--- src/rtl/alu_control_sequencer_if.sv ---
// Control bundle between the hardwired sequencer and the Datapath:
// run control and IR feed in, bus/load strobes and status out.
interface alu_control_sequencer_if #(
    parameter int RSW  = 4,
    parameter int CNTW = 16
);
    logic            Start;
    logic            Stop;
    logic            MemReady;
    logic [31:0]     IR;

    logic            PCout;
    logic            Zhiout;
    logic            Zlowout;
    logic            MDRout;
    logic            MARin;
    logic            Zin;
    logic            PCin;
    logic            MDRin;
    logic            IRin;
    logic            Yin;
    logic            IncPC;
    logic            Read;
    logic            Rout;
    logic            Rin;
    logic [RSW-1:0]  Rsel;
    logic            ADD;
    logic            SUB;
    logic            AND;
    logic            OR;
    logic            Running;
    logic            Illegal;
    logic [CNTW-1:0] InstrCount;

    modport master (
        input  Start, Stop, MemReady, IR,
        output PCout, Zhiout, Zlowout, MDRout, MARin, Zin, PCin, MDRin, IRin, Yin,
               IncPC, Read, Rout, Rin, Rsel, ADD, SUB, AND, OR,
               Running, Illegal, InstrCount
    );

    modport slave (
        output Start, Stop, MemReady, IR,
        input  PCout, Zhiout, Zlowout, MDRout, MARin, Zin, PCin, MDRin, IRin, Yin,
               IncPC, Read, Rout, Rin, Rsel, ADD, SUB, AND, OR,
               Running, Illegal, InstrCount
    );
endinterface

--- src/rtl/alu_control_sequencer.sv ---
// Hardwired control unit: fetch (T0-T2) then execute (T3-T5) for
// register-register ALU instructions, with run control and an instruction counter.
module alu_control_sequencer #(
    parameter int OPW  = 5,
    parameter int RSW  = 4,
    parameter int CNTW = 16
) (
    input  logic                    Clock,
    input  logic                    Clear,
    alu_control_sequencer_if.master bus
);
    typedef enum logic [2:0] {
        S_IDLE, S_T0, S_T1, S_T2, S_T3, S_T4, S_T5, S_HALT
    } state_t;

    localparam int ALU_OPS = 4;
    localparam logic [OPW-1:0] OPC_ADD  = OPW'(5'b00011);
    localparam logic [OPW-1:0] OPC_NOP  = OPW'(5'b11010);
    localparam logic [OPW-1:0] OPC_HALT = OPW'(5'b11011);

    state_t state_reg, state_next;

    logic [OPW-1:0]     ir_op;
    logic [RSW-1:0]     ir_ra, ir_rb, ir_rc;
    logic [ALU_OPS-1:0] alu_hit;
    logic [ALU_OPS-1:0] op_sel_reg;
    logic [RSW-1:0]     ra_reg, rc_reg;
    logic [CNTW-1:0]    count_reg;
    logic               unused_ir_bits;

    logic pc_out, zlow_out, mdr_out, mar_in, z_in, pc_in, mdr_in, ir_in, y_in;
    logic inc_pc, read, r_out, r_in, illegal, complete, count_en;
    logic [RSW-1:0]     rsel;
    logic [ALU_OPS-1:0] op_sel;

    assign ir_op = bus.IR[31 -: OPW];
    assign ir_ra = bus.IR[31-OPW -: RSW];
    assign ir_rb = bus.IR[31-OPW-RSW -: RSW];
    assign ir_rc = bus.IR[31-OPW-2*RSW -: RSW];
    assign unused_ir_bits = ^bus.IR[31-OPW-3*RSW:0];

    // ALU opcodes are consecutive from ADD; bit order is ADD, SUB, AND, OR.
    genvar gi;
    generate
        for (gi = 0; gi < ALU_OPS; gi = gi + 1) begin : g_alu_dec
            assign alu_hit[gi] = (ir_op == OPC_ADD + OPW'(gi));
        end
    endgenerate

    always_ff @(posedge Clock or negedge Clear) begin
        if (!Clear) begin
            state_reg  <= S_IDLE;
            count_reg  <= '0;
            op_sel_reg <= '0;
            ra_reg     <= '0;
            rc_reg     <= '0;
        end else begin
            state_reg <= state_next;
            if (count_en) begin
                count_reg <= count_reg + CNTW'(1);
            end
            // IR is only guaranteed in T3; keep what T4/T5 need.
            if (state_reg == S_T3) begin
                op_sel_reg <= alu_hit;
                ra_reg     <= ir_ra;
                rc_reg     <= ir_rc;
            end
        end
    end

    always_comb begin
        state_next = state_reg;
        pc_out     = 1'b0;
        zlow_out   = 1'b0;
        mdr_out    = 1'b0;
        mar_in     = 1'b0;
        z_in       = 1'b0;
        pc_in      = 1'b0;
        mdr_in     = 1'b0;
        ir_in      = 1'b0;
        y_in       = 1'b0;
        inc_pc     = 1'b0;
        read       = 1'b0;
        r_out      = 1'b0;
        r_in       = 1'b0;
        rsel       = '0;
        op_sel     = '0;
        illegal    = 1'b0;
        complete   = 1'b0;
        count_en   = 1'b0;
        case (state_reg)
            S_IDLE, S_HALT: begin
                if (bus.Start) begin
                    state_next = S_T0;
                end
            end
            S_T0: begin
                pc_out     = 1'b1;
                mar_in     = 1'b1;
                inc_pc     = 1'b1;
                z_in       = 1'b1;
                state_next = S_T1;
            end
            S_T1: begin
                read   = 1'b1;
                mdr_in = 1'b1;
                // PC takes the incremented value only on the cycle that leaves T1.
                if (bus.MemReady) begin
                    zlow_out   = 1'b1;
                    pc_in      = 1'b1;
                    state_next = S_T2;
                end
            end
            S_T2: begin
                mdr_out    = 1'b1;
                ir_in      = 1'b1;
                state_next = S_T3;
            end
            S_T3: begin
                if (|alu_hit) begin
                    r_out      = 1'b1;
                    rsel       = ir_rb;
                    y_in       = 1'b1;
                    state_next = S_T4;
                end else if (ir_op == OPC_HALT) begin
                    complete   = 1'b1;
                    count_en   = 1'b1;
                    state_next = S_HALT;
                end else begin
                    complete = 1'b1;
                    count_en = (ir_op == OPC_NOP);
                    illegal  = (ir_op != OPC_NOP);
                end
            end
            S_T4: begin
                r_out      = 1'b1;
                rsel       = rc_reg;
                op_sel     = op_sel_reg;
                z_in       = 1'b1;
                state_next = S_T5;
            end
            S_T5: begin
                zlow_out = 1'b1;
                r_in     = 1'b1;
                rsel     = ra_reg;
                complete = 1'b1;
                count_en = 1'b1;
            end
            default: state_next = S_IDLE;
        endcase
        if (complete && (state_next != S_HALT)) begin
            state_next = bus.Stop ? S_IDLE : S_T0;
        end
    end

    assign bus.PCout      = pc_out;
    assign bus.Zhiout     = 1'b0;
    assign bus.Zlowout    = zlow_out;
    assign bus.MDRout     = mdr_out;
    assign bus.MARin      = mar_in;
    assign bus.Zin        = z_in;
    assign bus.PCin       = pc_in;
    assign bus.MDRin      = mdr_in;
    assign bus.IRin       = ir_in;
    assign bus.Yin        = y_in;
    assign bus.IncPC      = inc_pc;
    assign bus.Read       = read;
    assign bus.Rout       = r_out;
    assign bus.Rin        = r_in;
    assign bus.Rsel       = rsel;
    assign bus.ADD        = op_sel[0];
    assign bus.SUB        = op_sel[1];
    assign bus.AND        = op_sel[2];
    assign bus.OR         = op_sel[3];
    assign bus.Illegal    = illegal;
    assign bus.Running    = (state_reg != S_IDLE) && (state_reg != S_HALT);
    assign bus.InstrCount = count_reg;
endmodule
--- src/flat_wrapper.sv ---
// flat-port wrapper written by rule: the top's interface ports become plain ports
module alu_control_sequencer_flat 
#(
    parameter int OPW  = 5,
    parameter int RSW  = 4,
    parameter int CNTW = 16
)
  (Clock, Clear, bus_Start, bus_Stop, bus_MemReady, bus_IR, bus_PCout, bus_Zhiout, bus_Zlowout, bus_MDRout, bus_MARin, bus_Zin, bus_PCin, bus_MDRin, bus_IRin, bus_Yin, bus_IncPC, bus_Read, bus_Rout, bus_Rin, bus_Rsel, bus_ADD, bus_SUB, bus_AND, bus_OR, bus_Running, bus_Illegal, bus_InstrCount);
  alu_control_sequencer_if #(.RSW(RSW), .CNTW(CNTW)) bus_i ();
  input  logic Clock;
  input  logic Clear;
  input wire logic [$bits(bus_i.Start)-1:0] bus_Start;
  input wire logic [$bits(bus_i.Stop)-1:0] bus_Stop;
  input wire logic [$bits(bus_i.MemReady)-1:0] bus_MemReady;
  input wire logic [$bits(bus_i.IR)-1:0] bus_IR;
  output wire logic [$bits(bus_i.PCout)-1:0] bus_PCout;
  output wire logic [$bits(bus_i.Zhiout)-1:0] bus_Zhiout;
  output wire logic [$bits(bus_i.Zlowout)-1:0] bus_Zlowout;
  output wire logic [$bits(bus_i.MDRout)-1:0] bus_MDRout;
  output wire logic [$bits(bus_i.MARin)-1:0] bus_MARin;
  output wire logic [$bits(bus_i.Zin)-1:0] bus_Zin;
  output wire logic [$bits(bus_i.PCin)-1:0] bus_PCin;
  output wire logic [$bits(bus_i.MDRin)-1:0] bus_MDRin;
  output wire logic [$bits(bus_i.IRin)-1:0] bus_IRin;
  output wire logic [$bits(bus_i.Yin)-1:0] bus_Yin;
  output wire logic [$bits(bus_i.IncPC)-1:0] bus_IncPC;
  output wire logic [$bits(bus_i.Read)-1:0] bus_Read;
  output wire logic [$bits(bus_i.Rout)-1:0] bus_Rout;
  output wire logic [$bits(bus_i.Rin)-1:0] bus_Rin;
  output wire logic [$bits(bus_i.Rsel)-1:0] bus_Rsel;
  output wire logic [$bits(bus_i.ADD)-1:0] bus_ADD;
  output wire logic [$bits(bus_i.SUB)-1:0] bus_SUB;
  output wire logic [$bits(bus_i.AND)-1:0] bus_AND;
  output wire logic [$bits(bus_i.OR)-1:0] bus_OR;
  output wire logic [$bits(bus_i.Running)-1:0] bus_Running;
  output wire logic [$bits(bus_i.Illegal)-1:0] bus_Illegal;
  output wire logic [$bits(bus_i.InstrCount)-1:0] bus_InstrCount;
  assign bus_i.Start = bus_Start;
  assign bus_i.Stop = bus_Stop;
  assign bus_i.MemReady = bus_MemReady;
  assign bus_i.IR = bus_IR;
  assign bus_PCout = bus_i.PCout;
  assign bus_Zhiout = bus_i.Zhiout;
  assign bus_Zlowout = bus_i.Zlowout;
  assign bus_MDRout = bus_i.MDRout;
  assign bus_MARin = bus_i.MARin;
  assign bus_Zin = bus_i.Zin;
  assign bus_PCin = bus_i.PCin;
  assign bus_MDRin = bus_i.MDRin;
  assign bus_IRin = bus_i.IRin;
  assign bus_Yin = bus_i.Yin;
  assign bus_IncPC = bus_i.IncPC;
  assign bus_Read = bus_i.Read;
  assign bus_Rout = bus_i.Rout;
  assign bus_Rin = bus_i.Rin;
  assign bus_Rsel = bus_i.Rsel;
  assign bus_ADD = bus_i.ADD;
  assign bus_SUB = bus_i.SUB;
  assign bus_AND = bus_i.AND;
  assign bus_OR = bus_i.OR;
  assign bus_Running = bus_i.Running;
  assign bus_Illegal = bus_i.Illegal;
  assign bus_InstrCount = bus_i.InstrCount;
  alu_control_sequencer #(.OPW(OPW), .RSW(RSW), .CNTW(CNTW)) u_core (.Clock(Clock), .Clear(Clear), .bus(bus_i));
endmodule
--- config.mk ---
export PLATFORM = ihp-sg13g2
export DESIGN_NAME = alu_control_sequencer_flat
export DESIGN_NICKNAME = d
export VERILOG_FILES = /design/src/rtl/alu_control_sequencer_if.sv /design/src/rtl/alu_control_sequencer.sv /design/src/flat_wrapper.sv
export SDC_FILE = /design/constraint.sdc
export NUM_CORES = 1
export LEC_CHECK = 0
export BUFFER_PORTS_ARGS = -buffer_cell sg13g2_buf_2
export CORE_MARGIN = 17
export CORE_UTILIZATION = 50
export DETAILED_ROUTE_END_ITERATION = 10
export GPL_ROUTABILITY_DRIVEN = 0
export PLACE_DENSITY = 0.82
export SYNTH_ARGS = -nofsm -noshare
export SYNTH_HDL_FRONTEND = slang
export SYNTH_SLANG_ARGS = --single-unit
--- constraint.sdc ---
create_clock -name Clock -period 1.7 [get_ports Clock]
set_input_delay 0.34 -clock Clock [delete_from_list [all_inputs] [get_ports Clock]]
set_output_delay 0.34 -clock Clock [all_outputs]
set_load 0.03 [all_outputs]
==> results of run 1 <==
==> layer usage <==
layer,vias to the layer above,global-route usage,part of all wire
Metal5,-,0,0
Metal4,0,0,0.0057
Metal3,14,0.102,0.44
Metal2,588,0.161,0.56
Metal1,764,-,-
==> cells in the mapped netlist <==
cell | count | share of area
a22oi_1 | 5 | 0.017
dfrbpq_1 | 31 | 0.49
nand4_1 | 3 | 0.010
xor2_1 | 12 | 0.056
a21o_1 | 6 | 0.024
buf_8 | 1 | 0.0076
inv_1 | 15 | 0.026
buf_1 | 8 | 0.019
nor2b_2 | 2 | 0.0081
a21oi_1 | 4 | 0.012
a221oi_1 | 2 | 0.0093
nor2_1 | 4 | 0.0093
nand2b_1 | 1 | 0.0029
mux2_1 | 9 | 0.052
nor4_1 | 4 | 0.014
tielo | 1 | 0.0023
and2_1 | 12 | 0.035
and4_1 | 1 | 0.0046
nor2b_1 | 3 | 0.0087
nand2_1 | 10 | 0.023
nand2_2 | 1 | 0.0035
nor4_2 | 9 | 0.063
buf_2 | 1 | 0.0029
or2_1 | 2 | 0.0058
a21oi_2 | 1 | 0.0046
nand3_1 | 5 | 0.015
buf_4 | 3 | 0.014
nor3_1 | 7 | 0.020
xnor2_1 | 5 | 0.023
o21ai_1 | 7 | 0.020
==> per-stage QoR <==
step	util	hold slack, ns	worst slack [ns]	cell area [µm²]
floorplan	-	0.261	0.280	3120
global placement	0.609	0.265	0.182	3620
detailed placement	0.609	0.276	0.159	3620
CTS	0.631	0.286	0.00347	3760
global route	0.634	0.297	0.0315	3770
finish	0.634	0.279	0.127	3770
==> power by group <==
part / switching (µW) / internal [µW]
clock: 161 / 195
combinational: 504 / 334
sequential: 105 / 1280
total: 769 / 1800
==> path summary, 6_finish.rpt <==
kind,endpoint,slack [ns]
setup reg to reg,u_core.bus.InstrCount[14],0.44
setup / recovery,bus_Rsel[1],0.13
max in group asynchronous,u_core.bus.InstrCount[6],0.97
min in group asynchronous,u_core.op_sel_reg[1],0.35
hold reg to reg,u_core.bus.InstrCount[15],0.28
hold / removal,u_core.bus.InstrCount[15],0.28
==> worst max-delay path: stages, from the launching register on <==
cell and delay [ns]:
dfrbpq_1 0.25, nor2b_2 0.20, and2_1 0.15, nand3_1 0.09, buf_4 0.11, o21ai_1 0.09
buf_2 0.13
==> cell families (layout without fill, tap and decap cells) <==
family / Yosys count / in the layout / synth area share
muxes: 9 / 9 / 0.0523
and+or+nand+nor: 64 / 64 / 0.223
other: 1 / 1 / 0.00232
xor gates and xnor gates: 17 / 17 / 0.0790
buffers and inverters: 28 / 98 / 0.0692
DFF: 31 / 31 / 0.486
AOI/OAI and AO/OA: 25 / 25 / 0.0877
==> layout make-up <==
class,count,area [µm²]
multi-input combinational,115,1380
sequential,31,1520
tie,1,7.26
inverter,15,81.6
fill,305,2180
timing repair buffer,73,648
clock inverter,1,5.44
clock buffer,9,131
==> what timing repair did <==
action	in CTS	in global routing
hold endpoints to repair	0	0
gates resized for setup	0	1
setup endpoints to repair	0	4
hold buffers	0	0
setup buffers	0	1
==> results.json, run 1 <==
{
  "status": "completed",
  "grt_max_degree": 9,
  "cts_num_sinks": 31,
  "final_cells": 245,
  "end_kind": "primary output",
  "startpoint_type": "flop",
  "overflow": 0,
  "critical_path_class": "flop to primary output",
  "p_total_uw": 2570,
  "slew_headroom": 0.909,
  "drive_gt1_frac": 0.347,
  "required_ns": 1.36,
  "htreeDepth": 3,
  "taps": 0,
  "period_share": 0.925,
  "hold_viol": 0,
  "dieArea_mm2": 0.0128,
  "cts_tree": "built",
  "dpl.hpwl_mm": 4.67,
  "clk_latency_ns": 0.22,
  "ys_ff_latch": 31,
  "path_clk_slew_ns": 0.04,
  "fp.dieH_um": 113,
  "worstPathMaxFanout": 7,
  "clockRootBuffer": "buf_4",
  "dp_cells": 234,
  "irDropWorstVdd_uv": 11200,
  "std_cell_rows": 20,
  "netlist_instances": 175,
  "syn-num-nets": 212,
  "worst_slew_pin_slew_ns": 0.229,
  "wirelength_metal2_mm": 3.20,
  "powerDensity_mw_per_mm2": 682,
  "dieWidth_um": 113,
  "vias": 1366,
  "grt_usage": 0.0639,
  "wl_per_cell_um": 23.5,
  "grt_pass1_vias": 1436,
  "syn_avg_cell_area_um2": 17.8,
  "wl_metal4_um": 33,
  "hold_class": "flop to flop",
  "p_leak_uw": 0.159,
  "yosys_warnings": 1,
  "skew_ns": 0.00401,
  "floorplan.initialDensity": 0.525,
  "drtIter0Drc": 114,
  "netlist_area_mm2": 0.00312,
  "num_io_pins": 77,
  "area_growth_syn_to_layout_pct": 20.9,
  "ant_nets": 0,
  "most-common-layout-cells": "61 x buf_2, 31 x dfrbpq_1, 16 x inv_1, 12 x xor2_1",
  "min_from": "u_core.bus.InstrCount[15]",
  "drc_errors": 0,
  "tns_ns": 0,
  "fin_crit_ns": 1.57,
  "largest_register_ffs": 16,
  "grt_antenna_before_repair": 0,
  "r2r_start": "u_core.state_reg[2]",
  "maxCapViolations": 0,
  "vias_per_cell": 5.58,
  "crit_start": "u_core.state_reg[2]",
  "clk_path_buf_depth": 2,
  "slew_viol_final": 0,
  "fmax_mhz": 636,
  "synth_cell_types": 30,
  "drv_fanout": 0,
  "cts-buffers-inserted": 9,
  "mostFrequentLayoutCell": "buf_2",
  "coreArea_mm2": 0.00595,
  "setup_viol": 0,
  "seq_area_frac_synth": 0.486,
  "firstDrtPassIters": 4,
  "reg2reg_depth": 5,
  "drt_wl_total_mm": 5.75,
  "hold_depth": 1,
  "crit_arrival_ns": 1.23,
  "port_buffers": 60,
  "route.metal3.wl_mm": 2.52,
  "grt_pass1_wl_mm": 8.93,
  "rsz0062_at_grt": "false",
  "num_antenna_cells": 0,
  "num-nets-final": 283
}
Power figures use the tool's default switching activity.
==> run 2, diff against run 1 <==
- RECOVER_POWER: default -> 25
==> run 2 against run 1 <==
Cell count unchanged. Combinational power about the same. Via count increased by 0.15%. Sequential share of layout area about the same. Count of clock-buffer cells in the layout unchanged. Setup slack about the same. Die area unchanged. Global-route usage unchanged. Core utilization decreased by 0.061 points. Routed wire length about the same. Hold slack unchanged. Non-clock buffer count unchanged.
==> results.json, run 2 (synthesis gave the netlist of run 1 again) <==
{
  "status": "completed",
  "dieWidth_um": 113,
  "cts_hold_buffers": 0,
  "rsz0062_at_grt": "false",
  "port_buffers": 60,
  "htreeDepth": 3,
  "coreArea_mm2": 0.00595,
  "fin_crit_ns": 1.57,
  "regArea_mm2": 0.00152,
  "crit_arrival_ns": 1.23,
  "drtIter0Drc": 113,
  "p_total_uw": 2570,
  "tns_ns": 0,
  "floorplan.initialDensity": 0.525,
  "placed_cell_area_mm2": 0.00362,
  "drc_errors": 0,
  "drt_wl_total_mm": 5.75,
  "worst_slew_pin_slew_ns": 0.229,
  "slew_headroom": 0.909,
  "crit_slowest_cell": "dfrbpq_1",
  "ant_nets": 0,
  "critical_path_class": "flop to primary output",
  "fp.dieH_um": 113,
  "worstPathMaxFanout": 7,
  "num_io_pins": 77,
  "clockRootBuffer": "buf_4",
  "num-nets-final": 283,
  "final_area_mm2": 0.00377,
  "required_ns": 1.36,
  "clk_latency_ns": 0.22,
  "p_leak_uw": 0.159,
  "critical-path-max-stage-delay_ns": 0.25,
  "cts-buffers-inserted": 9,
  "drv_fanout": 0,
  "largest_register_ffs": 16,
  "overflow": 0,
  "clk_path_buf_depth": 2,
  "vias": 1368,
  "maxCapViolations": 0,
  "wl_metal4_um": 33,
  "irDropWorstVdd_uv": 11200,
  "mostFrequentLayoutCell": "buf_2",
  "period_share": 0.925,
  "route.metal3.wl_mm": 2.51,
  "grt_antenna_before_repair": 0,
  "num_antenna_cells": 0,
  "grt_usage": 0.0639,
  "wirelength_metal2_mm": 3.21,
  "cp_cell_sequence": "nor2b_2, and2_1, nand3_1, buf_4, o21ai_1, buf_2",
  "dieArea_mm2": 0.0128,
  "skew_ns": 0.00401,
  "n_fill_cell": 305,
  "startpoint_type": "flop",
  "powerDensity_mw_per_mm2": 682,
  "drive_gt1_frac": 0.339,
  "hold_viol": 0,
  "cts_tree": "built",
  "std_cell_rows": 20,
  "multi_input_area_mm2": 0.00138,
  "vias_per_cell": 5.58,
  "fmax_mhz": 636,
  "end_kind": "primary output",
  "grt_pass1_vias": 1436,
  "wl_per_cell_um": 23.5,
  "final_util": 0.634,
  "hold_class": "flop to flop",
  "dpl.hpwl_mm": 4.67,
  "cts_num_sinks": 31,
  "grt_pass1_wl_mm": 8.93,
  "path_clk_slew_ns": 0.04,
  "firstDrtPassIters": 4,
  "grt_max_degree": 9,
  "most-common-layout-cells": "59 x buf_2, 31 x dfrbpq_1, 16 x inv_1, 13 x buf_1, 12 x xor2_1",
  "area_growth_syn_to_layout_pct": 20.7,
  "taps": 0,
  "slew_viol_final": 0,
  "setup_viol": 0
}
==> run 2: changes by cell type in the layout (fill, tap and decap cells not counted) <==
| cell | delta |
|---|---|
| buf_1 | +2 |
| buf_2 | -2 |
==> run 2: timing repair <==
item / in CTS / in global routing
hold endpoints to repair: 0 / 0
resized for setup: 0 / 1
setup endpoints to repair: 0 / 4
setup buffers: 0 / 1
==> run 2: worst max-delay path: cells and delay by family, from the launching register on <==
family / cells / cell delay, ns
simple gates: 3 / 0.44
flops: 1 / 0.25
buf+inv: 2 / 0.24
compound gates: 1 / 0.09
==> run 2: layout make-up <==
class,instances,share of cell area
Clock buffer,9,0.0346
Clock inverter,1,0.00144
Inverter,15,0.0217
Multi-Input combinational cell,115,0.367
Sequential cell,31,0.403
Tie cell,1,0.00192
Timing Repair Buffer,73,0.171
==> run 2: worst paths after layout <==
path / start / to / slack [ns] / cells after the start
setup / recovery: u_core.state_reg[2] / bus_Rsel[1] / 0.13 / 6
hold / removal: u_core.bus.InstrCount[15] / u_core.bus.InstrCount[15] / 0.28 / 1
setup reg to reg: u_core.state_reg[2] / u_core.bus.InstrCount[14] / 0.44 / 5
hold reg to reg: u_core.bus.InstrCount[15] / u_core.bus.InstrCount[15] / 0.28 / 1
max in group asynchronous: Clear / u_core.bus.InstrCount[6] / 0.83 / 3
min in group asynchronous: Clear / u_core.op_sel_reg[1] / 0.42 / 1
==> run 2: power by group <==
| group | internal (µW) | switching (µW) |
|---|---|---|
| clock network | 195 | 161 |
| logic | 333 | 504 |
| registers | 1280 | 105 |
==> run 2: routing by layer <==
metal / GRT usage / vias up / part of all wire
Metal1: - / 764 / -
Metal2: 0.161 / 590 / 0.56
Metal3: 0.102 / 14 / 0.44
Metal4: 0 / 0 / 0.0057
Metal5: 0 / - / 0
==> run 2: per-stage QoR <==
| step | instances | setup slack [ns] | hold WS [ns] |
|---|---|---|---|
| 2_1_floorplan | 175 | 0.280 | 0.261 |
| 3_3_place_gp | 234 | 0.182 | 0.265 |
| 3_5_place_dp | 234 | 0.159 | 0.276 |
| 4_1_cts | 244 | 0.00347 | 0.286 |
| 5_1_grt | 245 | 0.0315 | 0.297 |
| 6_report | 245 | 0.127 | 0.279 |
==> run 3, diff against run 2 <==
- ABC_AREA: default -> 1
- PLACE_DENSITY: 0.82 -> default
- PLACE_DENSITY_LB_ADDON: default -> 0.12
==> run 3 against run 2 <==
Via count is 1.7% higher. Clock power about the same. Hold slack lost 0.0014 ns. Critical path type unchanged. Largest power group unchanged. Highest routed layer unchanged.
==> results.json, run 3 <==
{
  "vias": 1391,
  "worstPathMaxFanout": 6,
  "final_area_mm2": 0.00357,
  "clk_latency_ns": 0.21,
  "hold_viol": 0,
  "drive_gt1_frac": 0.300,
  "num_io_pins": 77,
  "yosysTopAreaCell": "dfrbpq_1",
  "area_growth_syn_to_layout_pct": 25.3,
  "crit_arrival_ns": 1.21,
  "dieArea_mm2": 0.0120,
  "ys_top_cells_by_count": "31 x dfrbpq_1, 30 x inv_1, 18 x nor2_1",
  "vias_per_cell": 5.50,
  "cts-buffers-inserted": 9,
  "rsz0062_at_grt": "false",
  "p_leak_uw": 0.133,
  "slew_headroom": 0.886,
  "fin_crit_ns": 1.55,
  "grt_max_degree": 9,
  "synth_cell_types": 24,
  "mostFrequentLayoutCell": "buf_2",
  "end_kind": "primary output",
  "port_buffers": 60,
  "required_ns": 1.36,
  "grt_antenna_before_repair": 0,
  "wirelength_metal2_mm": 3.18,
  "grt_usage": 0.0692,
  "rrSetupSlack_ns": 0.34,
  "hold_class": "flop to flop",
  "wl_metal4_um": 123,
  "placed_cell_area_mm2": 0.00342,
  "tns_ns": 0,
  "netlist_area_mm2": 0.00285,
  "wl_per_cell_um": 22.8,
  "syn-num-nets": 215,
  "htreeDepth": 3,
  "cts_tree": "built",
  "period_share": 0.910,
  "slew_viol_final": 0,
  "maxCapViolations": 0,
  "startpoint_type": "flop",
  "syn_avg_cell_area_um2": 16.0,
  "ys_ff_latch": 31,
  "irDropWorstVdd_uv": 5780,
  "overflow": 0,
  "setup_viol": 0,
  "grt_pass1_wl_mm": 9.06,
  "synth.area.top_cells": "dfrbpq_1 53%, inv_1 5.7%, mux2_1 5.1%",
  "coreArea_mm2": 0.00538,
  "fp.dieH_um": 110,
  "path_clk_slew_ns": 0.04,
  "floorplan.initialDensity": 0.530,
  "netlist_instances": 178,
  "fmax_mhz": 646,
  "cts_hold_buffers": 0,
  "most-common-layout-cells": "59 x buf_2, 31 x inv_1, 31 x dfrbpq_1, 17 x nor2_1, 15 x nand3_1",
  "firstDrtPassIters": 4,
  "cts_num_sinks": 31,
  "largest_register_ffs": 16,
  "ant_nets": 0,
  "yosys_warnings": 1,
  "yosys.cell_count.top_type": "dfrbpq_1",
  "status": "completed",
  "critical_path_class": "flop to primary output",
  "std_cell_rows": 19,
  "synthFlopType": "dfrbpq_1",
  "grt_pass1_vias": 1397,
  "yosysTopAreaCellShare": 0.532,
  "worst_slew_pin_slew_ns": 0.285,
  "n_fill_cell": 278,
  "num_antenna_cells": 0,
  "holdWs_ns": 0.277,
  "seq_area_frac_synth": 0.532,
  "dieWidth_um": 110,
  "powerDensity_mw_per_mm2": 714,
  "skew_ns": 0.00303,
  "drt_wl_total_mm": 5.78,
  "num-nets-final": 291,
  "dpl.hpwl_mm": 4.77,
  "drv_fanout": 0,
  "clockRootBuffer": "buf_4",
  "drc_errors": 0,
  "taps": 0,
  "clk_path_buf_depth": 2,
  "route.metal3.wl_mm": 2.48,
  "drtIter0Drc": 110
}
==> run 3: cell families after synthesis <==
family                    count (synthesis)  synth area share
AOI/OAI and AO/OA                        20            0.0687
xor gates and xnor gates                 11            0.0560
buffers and inverters                    37            0.0751
DFF                                      31             0.532
muxes                                     8            0.0509
other                                     1           0.00254
and+or+nand+nor                          70             0.214
==> run 3: layer usage <==
metal | part of all wire | up-vias | GRT usage
Metal1 | - | 748 | -
Metal2 | 0.55 | 629 | 0.185
Metal3 | 0.43 | 14 | 0.103
Metal4 | 0.021 | 0 | 0
Metal5 | 0 | - | 0
==> run 3: stage by stage <==
stage               power, µW  std cells  setup WS [ns]   util
floorplan                1920        178          0.277      -
global placement         2170        241          0.222  0.636
detailed placement       2200        241          0.142  0.636
CTS                      2560        251         0.0400  0.661
global route             2680        253        0.00214  0.665
finish                   2550        253          0.152  0.665
==> run 3: critical path: stages (launching register included) <==
cell and delay (ns):
dfrbpq_1 0.24, inv_1 0.09, nor2_1 0.11, inv_1 0.07, nor2_2 0.12, inv_1 0.13, nor2_1 0.09, buf_2 0.14
==> run 3: what timing repair did <==
action                                  in CTS  in global routing
endpoints found under the setup margin       0                  9
setup buffers                                0                  2
hold endpoints to repair                     0                  0
gates resized for setup                      0                  2
==> run 3: area by class of cell <==
cell class,count,area (µm²),area share
timing repair buffer,71,622,0.174
multi-input combinational,109,1120,0.313
tie,1,7.26,0.00203
sequential,31,1520,0.425
inverter,31,171,0.0477
clock inverter,1,5.44,0.00152
clock buffer,9,131,0.0365
==> run 3: path summary, 6_finish.rpt <==
kind,startpoint,to,depth (start not counted)
hold / removal,u_core.bus.InstrCount[15],u_core.bus.InstrCount[15],1
setup reg to reg,u_core.state_reg[2],u_core.bus.InstrCount[4],8
setup / recovery,u_core.state_reg[0],bus_ADD,7
max in group asynchronous,Clear,u_core.ra_reg[2],3
hold reg to reg,u_core.bus.InstrCount[15],u_core.bus.InstrCount[15],1
min in group asynchronous,Clear,u_core.bus.InstrCount[12],1
==> run 3: where the power goes <==
group | internal [µW] | total (µW) | switching (µW)
sequential | 1280 | 1390 | 110
combinational | 317 | 802 | 485
clock | 195 | 356 | 161
total | 1790 | 2550 | 757
